`src/rtl/uart_fir_sequencer.sv`:
```
// uart_fir_sequencer
//   Frame sequencer between the UART receiver/transmitter pair and the FIR
//   core. Received bytes are paired little-endian into 16-bit samples and
//   offered to the FIR with valid/ready. Each FIR result is captured and sent
//   back out as two bytes, low byte first, through the transmitter's
//   start/busy handshake.
//
// Optional feature (compile-time macro SEQ_RX_TIMEOUT_EN):
//   When defined, a half-received sample is abandoned if the second byte does
//   not arrive within TIMEOUT_CYCLES clocks. When undefined, the receive FSM
//   waits for the second byte indefinitely.
//
// Ports:
//   clk            system clock, rising edge
//   rst            asynchronous reset, active low
//   RxD_data_ready one-cycle strobe, RxD_data valid
//   RxD_data       received byte
//   fir_in_valid   sample offered to the FIR
//   fir_in_data    sample {high byte, low byte}
//   fir_in_ready   FIR accepts the sample when valid & ready
//   fir_out_valid  one-cycle strobe, fir_out_data valid
//   fir_out_data   FIR result
//   TxD_start      one-cycle start pulse to the transmitter
//   TxD_data       byte to transmit, held until busy falls
//   TxD_busy       transmitter busy
//   ovr_clr        clears overrun
//   overrun        sticky flag: a sample or a result was dropped
module uart_fir_sequencer #(
  parameter int TIMEOUT_CYCLES = 20000
) (
  input  logic        clk,
  input  logic        rst,
  input  logic        RxD_data_ready,
  input  logic [7:0]  RxD_data,
  output logic        fir_in_valid,
  output logic [15:0] fir_in_data,
  input  logic        fir_in_ready,
  input  logic        fir_out_valid,
  input  logic [15:0] fir_out_data,
  output logic        TxD_start,
  output logic [7:0]  TxD_data,
  input  logic        TxD_busy,
  input  logic        ovr_clr,
  output logic        overrun
);

  typedef enum logic {RX_LO, RX_HI} rx_state_t;
  typedef enum logic [2:0] {
    TX_IDLE, TX_START_LO, TX_WAIT_HI_LO, TX_WAIT_LO_LO,
    TX_START_HI, TX_WAIT_HI_HI, TX_WAIT_LO_HI
  } tx_state_t;

  rx_state_t   rx_state, rx_state_next;
  tx_state_t   tx_state, tx_state_next;
  logic [7:0]  low_byte;
  logic [15:0] res_data;
  logic        res_full;
  logic        sample_done, rx_timeout;
  logic        drop_sample, drop_result;
  logic        res_clear, res_accept;
  logic        tx_load_lo, tx_load_hi;

  // Elaboration-time sanity check on the timeout length.
  if (TIMEOUT_CYCLES < 1) begin : g_bad_timeout
    $error("TIMEOUT_CYCLES must be at least 1");
  end

`ifdef SEQ_RX_TIMEOUT_EN
  localparam int TMR_W = $clog2(TIMEOUT_CYCLES + 1);
  logic [TMR_W-1:0] rx_timer;

  // Counts clocks spent in RX_HI since the low byte; any strobe restarts it.
  always_ff @(posedge clk or negedge rst) begin
    if (!rst)
      rx_timer <= '0;
    else if (rx_state != RX_HI || RxD_data_ready)
      rx_timer <= '0;
    else
      rx_timer <= rx_timer + 1'b1;
  end

  assign rx_timeout = (rx_state == RX_HI) && !RxD_data_ready &&
                      (rx_timer == TMR_W'(TIMEOUT_CYCLES - 1));
`else
  assign rx_timeout = 1'b0;
`endif

  // Receive FSM state register and low-byte holding register.
  always_ff @(posedge clk or negedge rst) begin
    if (!rst) begin
      rx_state <= RX_LO;
      low_byte <= 8'h00;
    end else begin
      rx_state <= rx_state_next;
      if (rx_state == RX_LO && RxD_data_ready)
        low_byte <= RxD_data;
    end
  end

  // Receive FSM next state; sample_done marks the second byte of a pair.
  always_comb begin
    rx_state_next = rx_state;
    sample_done   = 1'b0;
    case (rx_state)
      RX_LO: if (RxD_data_ready) rx_state_next = RX_HI;
      RX_HI: begin
        if (RxD_data_ready) begin
          sample_done   = 1'b1;
          rx_state_next = RX_LO;
        end else if (rx_timeout) begin
          rx_state_next = RX_LO;
        end
      end
      default: rx_state_next = RX_LO;
    endcase
  end

  // A held sample that is being accepted this cycle frees the slot, so a
  // simultaneous new sample is loaded rather than dropped.
  assign drop_sample = sample_done && fir_in_valid && !fir_in_ready;

  always_ff @(posedge clk or negedge rst) begin
    if (!rst) begin
      fir_in_valid <= 1'b0;
      fir_in_data  <= 16'h0000;
    end else if (sample_done && (!fir_in_valid || fir_in_ready)) begin
      fir_in_valid <= 1'b1;
      fir_in_data  <= {RxD_data, low_byte};
    end else if (fir_in_valid && fir_in_ready) begin
      fir_in_valid <= 1'b0;
    end
  end

  // The result slot frees on the cycle the high byte finishes, and a result
  // arriving in that same cycle is taken into the freed slot.
  assign res_clear   = (tx_state == TX_WAIT_LO_HI) && !TxD_busy;
  assign res_accept  = fir_out_valid && (!res_full || res_clear);
  assign drop_result = fir_out_valid && res_full && !res_clear;

  always_ff @(posedge clk or negedge rst) begin
    if (!rst) begin
      res_full <= 1'b0;
      res_data <= 16'h0000;
    end else if (res_accept) begin
      res_full <= 1'b1;
      res_data <= fir_out_data;
    end else if (res_clear) begin
      res_full <= 1'b0;
    end
  end

  // Transmit FSM state register; TxD_data is loaded on entry to each start
  // state so it stays stable for the whole byte.
  always_ff @(posedge clk or negedge rst) begin
    if (!rst) begin
      tx_state <= TX_IDLE;
      TxD_data <= 8'h00;
    end else begin
      tx_state <= tx_state_next;
      if (tx_load_lo)
        TxD_data <= res_data[7:0];
      else if (tx_load_hi)
        TxD_data <= res_data[15:8];
    end
  end

  // Transmit FSM next state and start pulse.
  always_comb begin
    tx_state_next = tx_state;
    TxD_start     = 1'b0;
    tx_load_lo    = 1'b0;
    tx_load_hi    = 1'b0;
    case (tx_state)
      TX_IDLE: begin
        if (res_full && !TxD_busy) begin
          tx_state_next = TX_START_LO;
          tx_load_lo    = 1'b1;
        end
      end
      TX_START_LO: begin
        TxD_start     = 1'b1;
        tx_state_next = TX_WAIT_HI_LO;
      end
      TX_WAIT_HI_LO: if (TxD_busy) tx_state_next = TX_WAIT_LO_LO;
      TX_WAIT_LO_LO: begin
        if (!TxD_busy) begin
          tx_state_next = TX_START_HI;
          tx_load_hi    = 1'b1;
        end
      end
      TX_START_HI: begin
        TxD_start     = 1'b1;
        tx_state_next = TX_WAIT_HI_HI;
      end
      TX_WAIT_HI_HI: if (TxD_busy) tx_state_next = TX_WAIT_LO_HI;
      TX_WAIT_LO_HI: if (!TxD_busy) tx_state_next = TX_IDLE;
      default: tx_state_next = TX_IDLE;
    endcase
  end

  // Sticky drop flag; a new drop outranks a clear in the same cycle.
  always_ff @(posedge clk or negedge rst) begin
    if (!rst)
      overrun <= 1'b0;
    else if (drop_sample || drop_result)
      overrun <= 1'b1;
    else if (ovr_clr)
      overrun <= 1'b0;
  end

endmodule
```
`config.mk`:
```
export PLATFORM = asap7
export DESIGN_NAME = uart_fir_sequencer
export DESIGN_NICKNAME = d
export VERILOG_FILES = /design/src/rtl/uart_fir_sequencer.sv
export SDC_FILE = /design/constraint.sdc
export NUM_CORES = 1
export LEC_CHECK = 0
export ABC_AREA = 1
export BUFFER_PORTS_ARGS = -buffer_cell BUFx4_ASAP7_75t_R
export CORE_MARGIN = 0.5
export CORE_UTILIZATION = 55
export CORNER = WC
export DETAILED_ROUTE_END_ITERATION = 10
export HOLD_SLACK_MARGIN = 6.0
export PLACE_DENSITY = 0.9
export SLEW_MARGIN = 30
export SYNTH_ARGS = -nofsm -noshare
export SYNTH_HDL_FRONTEND = slang
export SYNTH_SLANG_ARGS = --single-unit
```
`constraint.sdc`:
```
# times in ps, capacitances in fF
create_clock -name clk -period 710 [get_ports clk]
set_input_delay 71 -clock clk [delete_from_list [all_inputs] [get_ports clk]]
set_output_delay 71 -clock clk [all_outputs]
set_load 0.5 [all_outputs]
```
`asap7_excerpts/config.mk`:
```
# From asap7/config.mk (excerpt)
# The design's config.mk overrides what is set with ?=.
export DONT_USE_CELLS          = *x1p*_ASAP7* *xp*_ASAP7*
export DONT_USE_CELLS          += SDF* ICG*
export MIN_ROUTING_LAYER       ?= M2
export MIN_CLK_ROUTING_LAYER   ?= M4
export MAX_ROUTING_LAYER       ?= M7
```
`asap7_excerpts/tech.lef`:
```
# From asap7/lef/asap7_tech_1x_201209.lef (excerpt)
LAYER M2
  TYPE ROUTING ;
  DIRECTION HORIZONTAL ;
  WIDTH 0.018 ;
  PITCH 0.045 0.036 ;
END M2
LAYER M3
  TYPE ROUTING ;
  DIRECTION VERTICAL ;
  PITCH 0.036 ;
  WIDTH 0.018 ;
END M3
LAYER M4
  TYPE ROUTING ;
  DIRECTION HORIZONTAL ;
  PITCH 0.048 ;
  WIDTH 0.024 ;
END M4
LAYER M5
  TYPE ROUTING ;
  DIRECTION VERTICAL ;
  PITCH 0.048 ;
  WIDTH 0.024 ;
END M5
LAYER M6
  TYPE ROUTING ;
  DIRECTION HORIZONTAL ;
  PITCH 0.064 ;
  WIDTH 0.032 ;
END M6
LAYER M7
  TYPE ROUTING ;
  DIRECTION VERTICAL ;
  PITCH 0.064 ;
  WIDTH 0.032 ;
  TYPE ROUTING ;
  DIRECTION VERTICAL ;
END M7
# From asap7/lef/asap7sc7p5t_28_R_1x_220121a.lef (excerpt)
SITE asap7sc7p5t
  CLASS CORE ;
  SIZE 0.054 BY 0.270 ;
END asap7sc7p5t
```
`asap7_excerpts/setRC.tcl`:
```
# From asap7/setRC.tcl (excerpt)
# Resistance in kohm and capacitance in fF, per um of wire. Final timing uses extracted values instead.
set_layer_rc -layer M2 -resistance 4.62311E-02 -capacitance 1.84542E-01
set_layer_rc -layer M3 -resistance 3.63251E-02 -capacitance 1.53955E-01
set_layer_rc -layer M4 -resistance 2.03083E-02 -capacitance 1.89434E-01
set_layer_rc -layer M5 -resistance 1.93005E-02 -capacitance 1.71593E-01
set_layer_rc -layer M6 -resistance 1.18619E-02 -capacitance 1.76146E-01
set_layer_rc -layer M7 -resistance 1.25311E-02 -capacitance 1.47030E-01
set_wire_rc -signal -resistance 3.23151E-02 -capacitance 1.73323E-01
set_wire_rc -clock -resistance 5.13971E-02 -capacitance 1.44549E-01
```
`asap7_excerpts/cells.lib`:
```
/* Excerpt of the cell library that the flow read, with its values unchanged. It holds, for a
   selection of cell families, the type with the most instances after synthesis of run 1. It also
   covers part of the worst setup path after synthesis of run 1. Some of that path's arcs have their
   delay table, with only the index points near the path's slews and loads. Units and nominal
   conditions, the same in each file, are given once. Everything else is left out. */
/* asap7/lib/NLDM/asap7sc7p5t_AO_RVT_SS_nldm_211120.lib.gz */
library (asap7sc7p5t_AO_RVT_SS_nldm_211120) {
  delay_model : table_lookup;
  capacitive_load_unit (1,ff);
  leakage_power_unit : "1pW";
  time_unit : "1ps";
  voltage_unit : "1V";
  nom_temperature : 100;
  nom_voltage : 0.63;
  operating_conditions (PVT_0P63V_100C) {
    process : 1;
    temperature : 100;
    voltage : 0.63;
  }
  cell (AO21x1_ASAP7_75t_R) {
    area : 0.08748;
    leakage_power () {
      value : 1595.57;
    }
    pin (Y) {
      direction : output;
      function : "(A1 * A2) + (B)";
    }
    pin (A1) {
      direction : input;
      capacitance : 0.514506;
      rise_capacitance : 0.514506;
      fall_capacitance : 0.50706;
    }
    pin (A2) {
      direction : input;
      capacitance : 0.528252;
      rise_capacitance : 0.528014;
      fall_capacitance : 0.528252;
    }
    pin (B) {
      direction : input;
      capacitance : 0.529141;
      rise_capacitance : 0.525341;
      fall_capacitance : 0.529141;
    }
  }
}
/* asap7/lib/NLDM/asap7sc7p5t_INVBUF_RVT_SS_nldm_220122.lib.gz */
library (asap7sc7p5t_INVBUF_RVT_SS_nldm_211120) {
  lu_table_template (delay_template_7x7_x1) {
    variable_1 : input_net_transition;
    variable_2 : total_output_net_capacitance;
  }
  cell (BUFx12f_ASAP7_75t_R) {
    area : 0.26244;
    pin (Y) {
      direction : output;
      function : "A";
      timing () {
        related_pin : "A";
        timing_sense : positive_unate;
        timing_type : combinational;
        cell_fall (delay_template_7x7_x1) {
          index_1 ("40, 80, 160");
          index_2 ("5.76, 11.52, 23.04");
          values ( \
            "35.9052, 39.4659, 45.3064", \
            "45.8674, 49.6192, 55.7432", \
            "59.0847, 63.2252, 69.7302" \
          );
        }
      }
    }
    pin (A) {
      direction : input;
      capacitance : 2.17579;
      rise_capacitance : 2.17579;
      fall_capacitance : 2.17482;
    }
  }
  cell (INVx1_ASAP7_75t_R) {
    area : 0.04374;
    leakage_power () {
      value : 707.158;
    }
    pin (Y) {
      direction : output;
      function : "!A";
    }
    pin (A) {
      direction : input;
      capacitance : 0.578766;
      rise_capacitance : 0.578766;
      fall_capacitance : 0.578112;
    }
  }
}
/* asap7/lib/NLDM/asap7sc7p5t_OA_RVT_SS_nldm_211120.lib.gz */
library (asap7sc7p5t_OA_RVT_SS_nldm_211120) {
  cell (OAI21x1_ASAP7_75t_R) {
    area : 0.11664;
    leakage_power () {
      value : 1909.21;
    }
    pin (Y) {
      direction : output;
      function : "(!A1 * !A2) + (!B)";
    }
    pin (A1) {
      direction : input;
      capacitance : 1.02824;
      rise_capacitance : 1.02824;
      fall_capacitance : 1.01848;
    }
    pin (A2) {
      direction : input;
      capacitance : 0.874367;
      rise_capacitance : 0.874367;
      fall_capacitance : 0.872499;
    }
    pin (B) {
      direction : input;
      capacitance : 1.16756;
      rise_capacitance : 1.16664;
      fall_capacitance : 1.16756;
    }
  }
}
/* asap7/lib/NLDM/asap7sc7p5t_SEQ_RVT_SS_nldm_220123.lib */
library (asap7sc7p5t_SEQ_RVT_SS_nldm_220123) {
  lu_table_template (delay_template_7x7) {
    variable_1 : input_net_transition;
    variable_2 : total_output_net_capacitance;
  }
  cell (DFFASRHQNx1_ASAP7_75t_R) {
    area : 0.37908;
    leakage_power () {
      value : 4004.39;
    }
    pin (QN) {
      direction : output;
      function : "IQN";
      timing () {
        related_pin : "CLK";
        timing_sense : non_unate;
        timing_type : rising_edge;
        cell_fall (delay_template_7x7) {
          index_1 ("5, 10");
          index_2 ("0.72, 1.44, 2.88");
          values ( \
            "80.3453, 89.6984, 103.894", \
            "82.1774, 91.5516, 105.75" \
          );
        }
      }
    }
    pin (CLK) {
      direction : input;
      capacitance : 0.433982;
      rise_capacitance : 0.433982;
      fall_capacitance : 0.433396;
    }
    pin (D) {
      direction : input;
      capacitance : 0.527811;
      rise_capacitance : 0.527811;
      fall_capacitance : 0.521693;
    }
    pin (RESETN) {
      direction : input;
      capacitance : 0.704025;
      rise_capacitance : 0.704025;
      fall_capacitance : 0.701066;
    }
    pin (SETN) {
      direction : input;
      capacitance : 1.02641;
      rise_capacitance : 1.02641;
      fall_capacitance : 1.0259;
    }
    ff (IQN,IQNN) {
      clear : "!SETN";
      clocked_on : "CLK";
      next_state : "!D";
      preset : "!RESETN";
    }
  }
}
/* asap7/lib/NLDM/asap7sc7p5t_SIMPLE_RVT_SS_nldm_211120.lib.gz */
library (asap7sc7p5t_SIMPLE_RVT_SS_nldm_211120) {
  lu_table_template (delay_template_7x7_x1) {
    variable_1 : input_net_transition;
    variable_2 : total_output_net_capacitance;
  }
  cell (NAND2x2_ASAP7_75t_R) {
    area : 0.1458;
    pin (Y) {
      direction : output;
      function : "(!A) + (!B)";
      timing () {
        related_pin : "B";
        timing_sense : negative_unate;
        timing_type : combinational;
        cell_fall (delay_template_7x7_x1) {
          index_1 ("40, 80, 160, 320");
          index_2 ("2.88, 5.76");
          values ( \
            "22.8616, 30.7435", \
            "29.7979, 40.5806", \
            "38.2814, 53.3869", \
            "48.1338, 69.0959" \
          );
        }
      }
    }
    pin (A) {
      direction : input;
      capacitance : 1.79122;
      rise_capacitance : 1.79122;
      fall_capacitance : 1.73033;
    }
    pin (B) {
      direction : input;
      capacitance : 1.91095;
      rise_capacitance : 1.91095;
      fall_capacitance : 1.90864;
    }
  }
  cell (NOR2x1_ASAP7_75t_R) {
    area : 0.08748;
    leakage_power () {
      value : 1352.53;
    }
    pin (Y) {
      direction : output;
      function : "(!A * !B)";
    }
    pin (A) {
      direction : input;
      capacitance : 0.940205;
      rise_capacitance : 0.913092;
      fall_capacitance : 0.940205;
    }
    pin (B) {
      direction : input;
      capacitance : 0.955654;
      rise_capacitance : 0.955654;
      fall_capacitance : 0.953931;
    }
  }
  cell (OR2x2_ASAP7_75t_R) {
    area : 0.08748;
    pin (Y) {
      direction : output;
      function : "(A) + (B)";
      timing () {
        related_pin : "B";
        timing_sense : positive_unate;
        timing_type : combinational;
        cell_fall (delay_template_7x7_x1) {
          index_1 ("10, 20, 40");
          index_2 ("1.44, 2.88, 5.76");
          values ( \
            "35.9717, 41.1937, 49.8034", \
            "38.7949, 44.0292, 52.6406", \
            "45.0362, 50.2291, 58.7949" \
          );
        }
      }
    }
    pin (A) {
      direction : input;
      capacitance : 0.473034;
      rise_capacitance : 0.464643;
      fall_capacitance : 0.473034;
    }
    pin (B) {
      direction : input;
      capacitance : 0.486821;
      rise_capacitance : 0.486821;
      fall_capacitance : 0.485815;
    }
  }
}
```
### Use of the excerpt's cells after synthesis of run 1

Cells by type
* INVx1: count 76, area 3.324 um2
* DFFASRHQNx1: count 55, area 20.849 um2
* OAI21x1: count 48, area 5.599 um2
* NOR2x1: count 33, area 2.887 um2
* AO21x1: count 25, area 2.187 um2
* NAND2x2: count 7, area 1.021 um2
* OR2x2: count 3, area 0.262 um2
* BUFx12f: count 2, area 0.525 um2
* types not in the excerpt (16): count 64, area 6.386 um2
* all cells: count 313, area 43.040 um2

### Cell delays on the worst setup path before layout of run 1

Ideal clock, no wire load.

* path type: reg-to-reg
* launch clock arrival: 0.0 ps

Arc by arc
* DFFASRHQNx1: pins CLK to QN, transitions rise to fall, input slew 0.0 ps, output load 2.17 fF, arc delay 95.1 ps
* BUFx12f: pins A to Y, transitions fall to fall, input slew 52.6 ps, output load 9.12 fF, arc delay 41.2 ps
* NAND2x2: pins A to Y, transitions fall to rise, input slew 17.2 ps, output load 3.46 fF, arc delay 25.8 ps
* NOR2x2: pins B to Y, transitions rise to fall, input slew 35.5 ps, output load 1.91 fF, arc delay 21.2 ps
* NAND2x2: pins B to Y, transitions fall to rise, input slew 20.1 ps, output load 9.56 fF, arc delay 44.4 ps
* NAND2x2: pins B to Y, transitions rise to fall, input slew 82.4 ps, output load 5.09 fF, arc delay 38.4 ps
* BUFx12f: pins A to Y, transitions fall to fall, input slew 44.9 ps, output load 10.31 fF, arc delay 40.0 ps
* OR2x2: pins B to Y, transitions fall to fall, input slew 17.8 ps, output load 1.91 fF, arc delay 39.9 ps
* NAND2x2: pins B to Y, transitions fall to rise, input slew 20.1 ps, output load 0.53 fF, arc delay 14.7 ps

* arrival: 360.7 ps
* data required time: 674.6 ps
* setup slack: 313.9 ps

==> results of run 1 <==
==> logic make-up (layout without fill, tap and decap cells) <==
| group | Yosys count | after routing |
|---|---|---|
| compound gates | 85 | 85 |
| xor+xnor | 1 | 1 |
| flops | 55 | 55 |
| buf+inv | 91 | 155 |
| other cells | 1 | 55 |
| simple gates | 80 | 80 |
==> cell usage after synthesis, drive strengths merged <==
cell,count
OR2,9
NOR2,35
INV,79
TIEHI,1
BUF,12
OA21,9
OAI21,48
XNOR2,1
NAND2,22
DFFASRHQN,55
AND3,9
AND2,3
NAND3,2
AOI22,1
AO21,25
AOI21,2
==> worst max path at each step <==
stage	startpoint	endpoint	cells after the start
floorplan	tx_state[0]$_DFFE_PN0P_	TxD_data[6]$_DFFE_PN0P_	8
global placement	tx_state[0]$_DFFE_PN0P_	TxD_data[2]$_DFFE_PN0P_	6
finish	tx_state[0]$_DFFE_PN0P_	TxD_start	4
detailed placement	tx_state[0]$_DFFE_PN0P_	TxD_data[2]$_DFFE_PN0P_	6
CTS	tx_state[0]$_DFFE_PN0P_	TxD_start	4
global route	tx_state[0]$_DFFE_PN0P_	TxD_start	4
==> routing by layer <==
layer | track usage, % | vias up
M1 | - | 1123
M2 | 19.5 | 1464
M3 | 20.1 | 170
M4 | 2.59 | 29
M5 | 2.21 | 0
M6 | 0 | 0
M7 | 0 | -
==> power breakdown <==
| part | internal [mW] | switching (mW) | total (mW) |
|---|---|---|---|
| sequential | 0.113 | 0.0252 | 0.138 |
| combinational | 0.0834 | 0.0806 | 0.164 |
| clock | 0.00729 | 0.0209 | 0.0282 |
| total | 0.203 | 0.127 | 0.331 |
==> flip-flops by register name, indices dropped and copies added (netlist names) <==
| name | count |
|---|---|
| fir_in_data | 16 |
| res_data | 16 |
| TxD_data | 8 |
| low_byte | 8 |
| tx_state | 3 |
| fir_in_valid | 1 |
| overrun | 1 |
| res_full | 1 |
| rx_state | 1 |
==> placed cells by master, fill, tap and decap left out, drive strengths merged <==
cell        n
AND3        9
AO21       25
AND2        3
OA21        9
AOI21       2
OAI21      48
NAND2      22
NOR2       35
TIEHI      55
INV        80
XNOR2       1
BUF        75
NAND3       2
DFFASRHQN  55
OR2         9
AOI22       1
==> repair_timing <==
item,in CTS,in global routing
endpoints found under the setup margin,0,0
hold buffers,1,9
hold endpoints to repair,1,9
==> layout make-up <==
class | instances | share of cell area, %
Clock buffer | 6 | 0.825
Clock inverter | 1 | 0.138
Inverter | 79 | 6.77
Multi-Input combinational cell | 166 | 32.2
Sequential cell | 55 | 39.3
Tap cell | 64 | 3.52
Tie cell | 55 | 4.54
Timing Repair Buffer | 69 | 12.7
==> metrics by stage <==
stage,hold WS [ps],std cells,setup slack (ps),power (mW),utilization [%]
after floorplan,42.8,367,314,0.271,-
final,6.46,495,217,0.331,69.7
after detailed placement,91.6,478,232,0.305,68.1
after global placement,90.0,478,244,0.301,68.1
after global routing,6.81,495,196,0.345,69.7
after CTS,6.91,486,214,0.332,68.8
==> results.py, run 1 <==
metrics = {
    "run_status": {
        "status": "finished, final reports clean",
    },
    "synth": {
        "yosysUniqueCellTypes": 24,
        "yosysSeqAreaShare_pct": 48.4,
        "synth_fa_ha_area_share_pct": 0,
        "synth.cell_area_um2": 43.0,
        "synth_top_cell_by_area": "DFFASRHQNx1",
        "ys_warn_count": 1,
        "syn_area_per_cell_um2": 0.138,
        "synth_top_area_share_pct": 48.4,
        "synth_area_leaders": "DFFASRHQNx1 48%, OAI21x1 13%, INVx1 7.7%",
        "synth_compound_area_share_pct": 21.1,
        "synthCells": 313,
        "synth-xor-area-share_pct": 0.373,
        "yosys_register_bits": 55,
        "synth_comb_area_leader": "compound AO/OA/AOI/OAI gates",
        "synthSimpleGateAreaFrac_pct": 18.2,
    },
    "routing": {
        "top_layer_used": "M5",
        "vias": 2786,
        "drc": 0,
        "ant_nets": 0,
        "drtIter0Drc": 30,
        "wl_m2_um": 223,
        "wl_um": 670,
        "via_per_inst": 5.63,
        "dr_wl_m4_um": 65,
        "wl_per_cell_um": 1.35,
        "dr.pass1.iters": 4,
        "route.m3.wl_um": 364,
    },
    "clocking": {
        "cts_setup_buffers": 0,
        "cts_num_sinks": 55,
        "cts_buffers": 5,
        "clk_latency_ps": 86,
        "cts-root-buf": "BUFx2",
        "cts.clk_slew.worst_paths_ps": 72,
        "ctsResizeCount": 0,
        "cts_buffer_depth": 2,
        "htreeDepth": 2,
        "tritoncts": "done",
    },
    "placement": {
        "gp_congestion": 0.546,
        "hpwl_um": 529,
        "dpl_cell_area_um2": 51.8,
        "portBuffers": 57,
    },
    "worst_setup_path": {
        "crit_required_ps": 639,
        "crit_family": "flip-flops",
        "path_cells": "NOR2x1 -> INVx1 -> AND3x1 -> BUFx4",
        "max_stage_delay_ps": 167,
        "crit_path_end_kind": "output pin",
        "timing.rr.start": "tx_state[0]$_DFFE_PN0P_",
        "r2r_setup_slack_ps": 226,
        "ff2ff_path_depth": 6,
        "rr_endpoint": "TxD_data[2]$_DFFE_PN0P_",
        "crit_fanout": 10,
        "critPathLaunchType": "flop",
        "crit_buf_inv": 2,
        "crit_slowest_cell": "DFFASRHQNx1",
        "cp.arrival_ps": 422,
        "critical_path_class": "flop to output pin",
    },
    "cells_and_area": {
        "fillers": 398,
        "seqCellArea_um2": 20.8,
        "multi_input_area_um2": 17.1,
        "nets": 462,
        "antenna_cells": 0,
        "syn_to_final_growth_pct": 23.2,
        "drive_gt1_share_pct": 25.5,
        "stdcell_area_um2": 53.0,
    },
    "timing": {
        "skew_ps": 9.10,
        "clock.fmax_mhz": 2030,
        "finalSetupViolCount": 0,
        "fin_crit_ps": 493,
        "setup_tns_ps": 0,
        "period_share_pct": 69.4,
        "slew_violations": 0,
        "tightestPinTransition_ps": 201,
        "rsz0062_at_grt": "no",
        "relSlewSlack_pct": 37.2,
        "hold_viol_final": 0,
    },
    "global_route": {
        "grt_first_pass_wirelength_mm": 1.17,
        "grt_pass1_vias": 2816,
        "grt_max_degree": 56,
        "grt-ovfl-total": 0,
        "grt_usage_pct": 9.14,
    },
    "floorplanning": {
        "ioPinCount": 58,
        "rows": 32,
        "die_y_um": 9.85,
        "design.core.area_um2": 76.0,
        "dieArea_um2": 96.9,
        "die_x_um": 9.85,
        "start_util_pct": 56.6,
    },
    "job": {
        "maxCapViolations": 0,
    },
    "pwr": {
        "peakVddDrop_mv": 1.67,
        "p_per_area_nw_per_um2": 6240,
        "p_leak_nw": 483,
    },
    "min_path": {
        "min_path_type": "input pin to async pin",
    },
}
Power figures use the tool's default switching activity.
==> inputs of run 2 (changes only) <==
Clock period 710 ps to 460 ps, I/O delays scaled along.
==> run 2 against run 1 <==
Largest cell class unchanged. Utilization rose by 4.8 points. Register-to-register slack got worse by 190 ps. Clock power rose by 68%. Critical path depth rose by 3. Hold slack improved by 2.0 ps.
==> results.py, run 2 (synthesis gave the netlist of run 1 again) <==
metrics = {
    "cells_and_area": {
        "fin_util_pct": 74.5,
        "antenna_cells": 0,
        "drive_gt1_share_pct": 33.3,
        "layout_common_cells": "76 x INVx1, 64 x BUFx2, 57 x BUFx4",
        "fillers": 387,
        "nets": 511,
        "fin_cells": 545,
        "layout.cells.most_common": "INVx1",
        "syn_to_final_growth_pct": 31.7,
        "stdcell_area_um2": 56.7,
        "largestRegisters": "fir_in_data (16), res_data (16)",
    },
    "global_route": {
        "grt_usage_pct": 9.86,
        "grt_first_pass_wirelength_mm": 1.27,
        "grt_pass1_vias": 3071,
        "grt-ovfl-total": 0,
        "grt_max_degree": 56,
    },
    "floorplanning": {
        "start_util_pct": 56.6,
        "die_x_um": 9.85,
        "die_y_um": 9.85,
        "dieArea_um2": 96.9,
        "rows": 32,
        "ioPinCount": 58,
        "design.core.area_um2": 76.0,
    },
    "clocking": {
        "clk_latency_ps": 90,
        "htreeDepth": 2,
        "cts_buffers": 5,
        "cts-root-buf": "BUFx2",
        "tritoncts": "done",
        "cts_num_sinks": 55,
        "cts.clk_slew.worst_paths_ps": 77,
        "cts_buffer_depth": 2,
    },
    "placement": {
        "dpl_cell_area_um2": 52.3,
        "dp_cells": 485,
        "gp_congestion": 0.566,
        "hpwl_um": 543,
        "dpl_worst_slack_ps": 52.1,
        "portBuffers": 57,
    },
    "routing": {
        "dr.pass1.iters": 2,
        "via_per_inst": 5.67,
        "route.m3.wl_um": 448,
        "dr_wl_m4_um": 51,
        "ant_nets": 0,
        "drc": 0,
        "wl_um": 778,
        "wl_per_cell_um": 1.43,
        "drtIter0Drc": 34,
        "vias": 3092,
        "wl_m2_um": 254,
    },
    "timing": {
        "slew_violations": 0,
        "timing.hold.ws_ps": 8.49,
        "hold_viol_final": 0,
        "skew_ps": 11.8,
        "fin_ws_ps": 39.0,
        "fin_crit_ps": 421,
        "relSlewSlack_pct": 36.7,
        "clock.fmax_mhz": 2380,
        "period_share_pct": 91.5,
        "tightestPinTransition_ps": 202,
        "rsz0062_at_grt": "no",
        "finalSetupViolCount": 0,
        "setup_tns_ps": 0,
    },
    "worst_setup_path": {
        "crit_fanout": 12,
        "cp_common_cell": "BUFx2",
        "crit_slowest_cell": "DFFASRHQNx1",
        "crit_buf_inv": 2,
        "critical_path_class": "flop to flop",
        "path_cells": "BUFx2 -> NOR2x1 -> NAND3x1 -> NAND2x2 -> BUFx2 -> OAI21x1 -> NAND2x1",
        "crit_path_end_kind": "flop",
        "max_stage_delay_ps": 113,
        "cp.arrival_ps": 484,
        "crit_family": "simple AND/OR/NAND/NOR gates",
        "critPathLaunchType": "flop",
        "crit_required_ps": 523,
    },
    "pwr": {
        "p_per_area_nw_per_um2": 9340,
        "finalPower_mw": 0.530,
        "peakVddDrop_mv": 2.82,
        "p_leak_nw": 533,
    },
    "min_path": {
        "min_path_type": "input pin to flop",
    },
    "job": {
        "maxCapViolations": 0,
    },
    "run_status": {
        "status": "finished, final reports clean",
    },
}
run 2: cell types whose count changed in the layout (fill, tap and decap cells not counted):
cell / change
BUFx3: +1
INVx3: +1
BUFx2: +47
INVx4: +1
run 2: final timing paths:
path	startpoint	to	slack [ps]	cells after the start
worst max-delay path	tx_state[0]$_DFFE_PN0P_	TxD_data[4]$_DFFE_PN0P_	39	7
worst min-delay path	fir_out_data[12]	res_data[12]$_DFFE_PN0P_	8	4
worst max register to register	tx_state[0]$_DFFE_PN0P_	TxD_data[4]$_DFFE_PN0P_	39	7
worst min register to register	fir_in_valid$_DFFE_PN0P_	fir_in_valid$_DFFE_PN0P_	88	1
max in group asynchronous	rst	fir_in_data[5]$_DFFE_PN0P_	368	3
min in group asynchronous	rst	TxD_data[6]$_DFFE_PN0P_	24	3
run 2: report_power, final:
part | total [mW] | switching [mW] | internal [mW]
logic | 0.278 | 0.140 | 0.138
clock network | 0.0473 | 0.0358 | 0.0115
registers | 0.204 | 0.0299 | 0.174
run 2: layer usage:
layer | vias up | part of all wire [%] | track usage [%]
M1 | 1222 | - | -
M2 | 1707 | 33 | 20.4
M3 | 134 | 58 | 22.1
M4 | 29 | 6.6 | 2.84
M5 | 0 | 3.0 | 2.34
M6 | 0 | 0 | 0
M7 | - | 0 | 0
run 2: area by class of cell:
type | count | area (µm²) | share of cell area (%)
well taps | 64 | 1.87 | 3.29
clock inverters | 3 | 0.233 | 0.412
multi-input cells | 166 | 17.1 | 30.1
inverters | 79 | 3.59 | 6.33
repair buffers | 118 | 10.3 | 18.2
tie cells | 55 | 2.41 | 4.24
flip-flops and latches | 55 | 20.8 | 36.8
clock buffers | 5 | 0.365 | 0.643
run 2: what timing repair did:
item                                   4_1_cts  5_1_grt
endpoints found under the hold margin       90       23
setup buffers                                2        0
gates resized for setup                      0        0
setup endpoints to repair                    1        0
hold buffers                                33       17
run 2: worst min-delay path: cells and delay by family:
| kind | cells | cell delay [ps] |
|---|---|---|
| AOI/OAI and AO/OA | 1 | 14 |
| buffers and inverters | 3 | 76 |
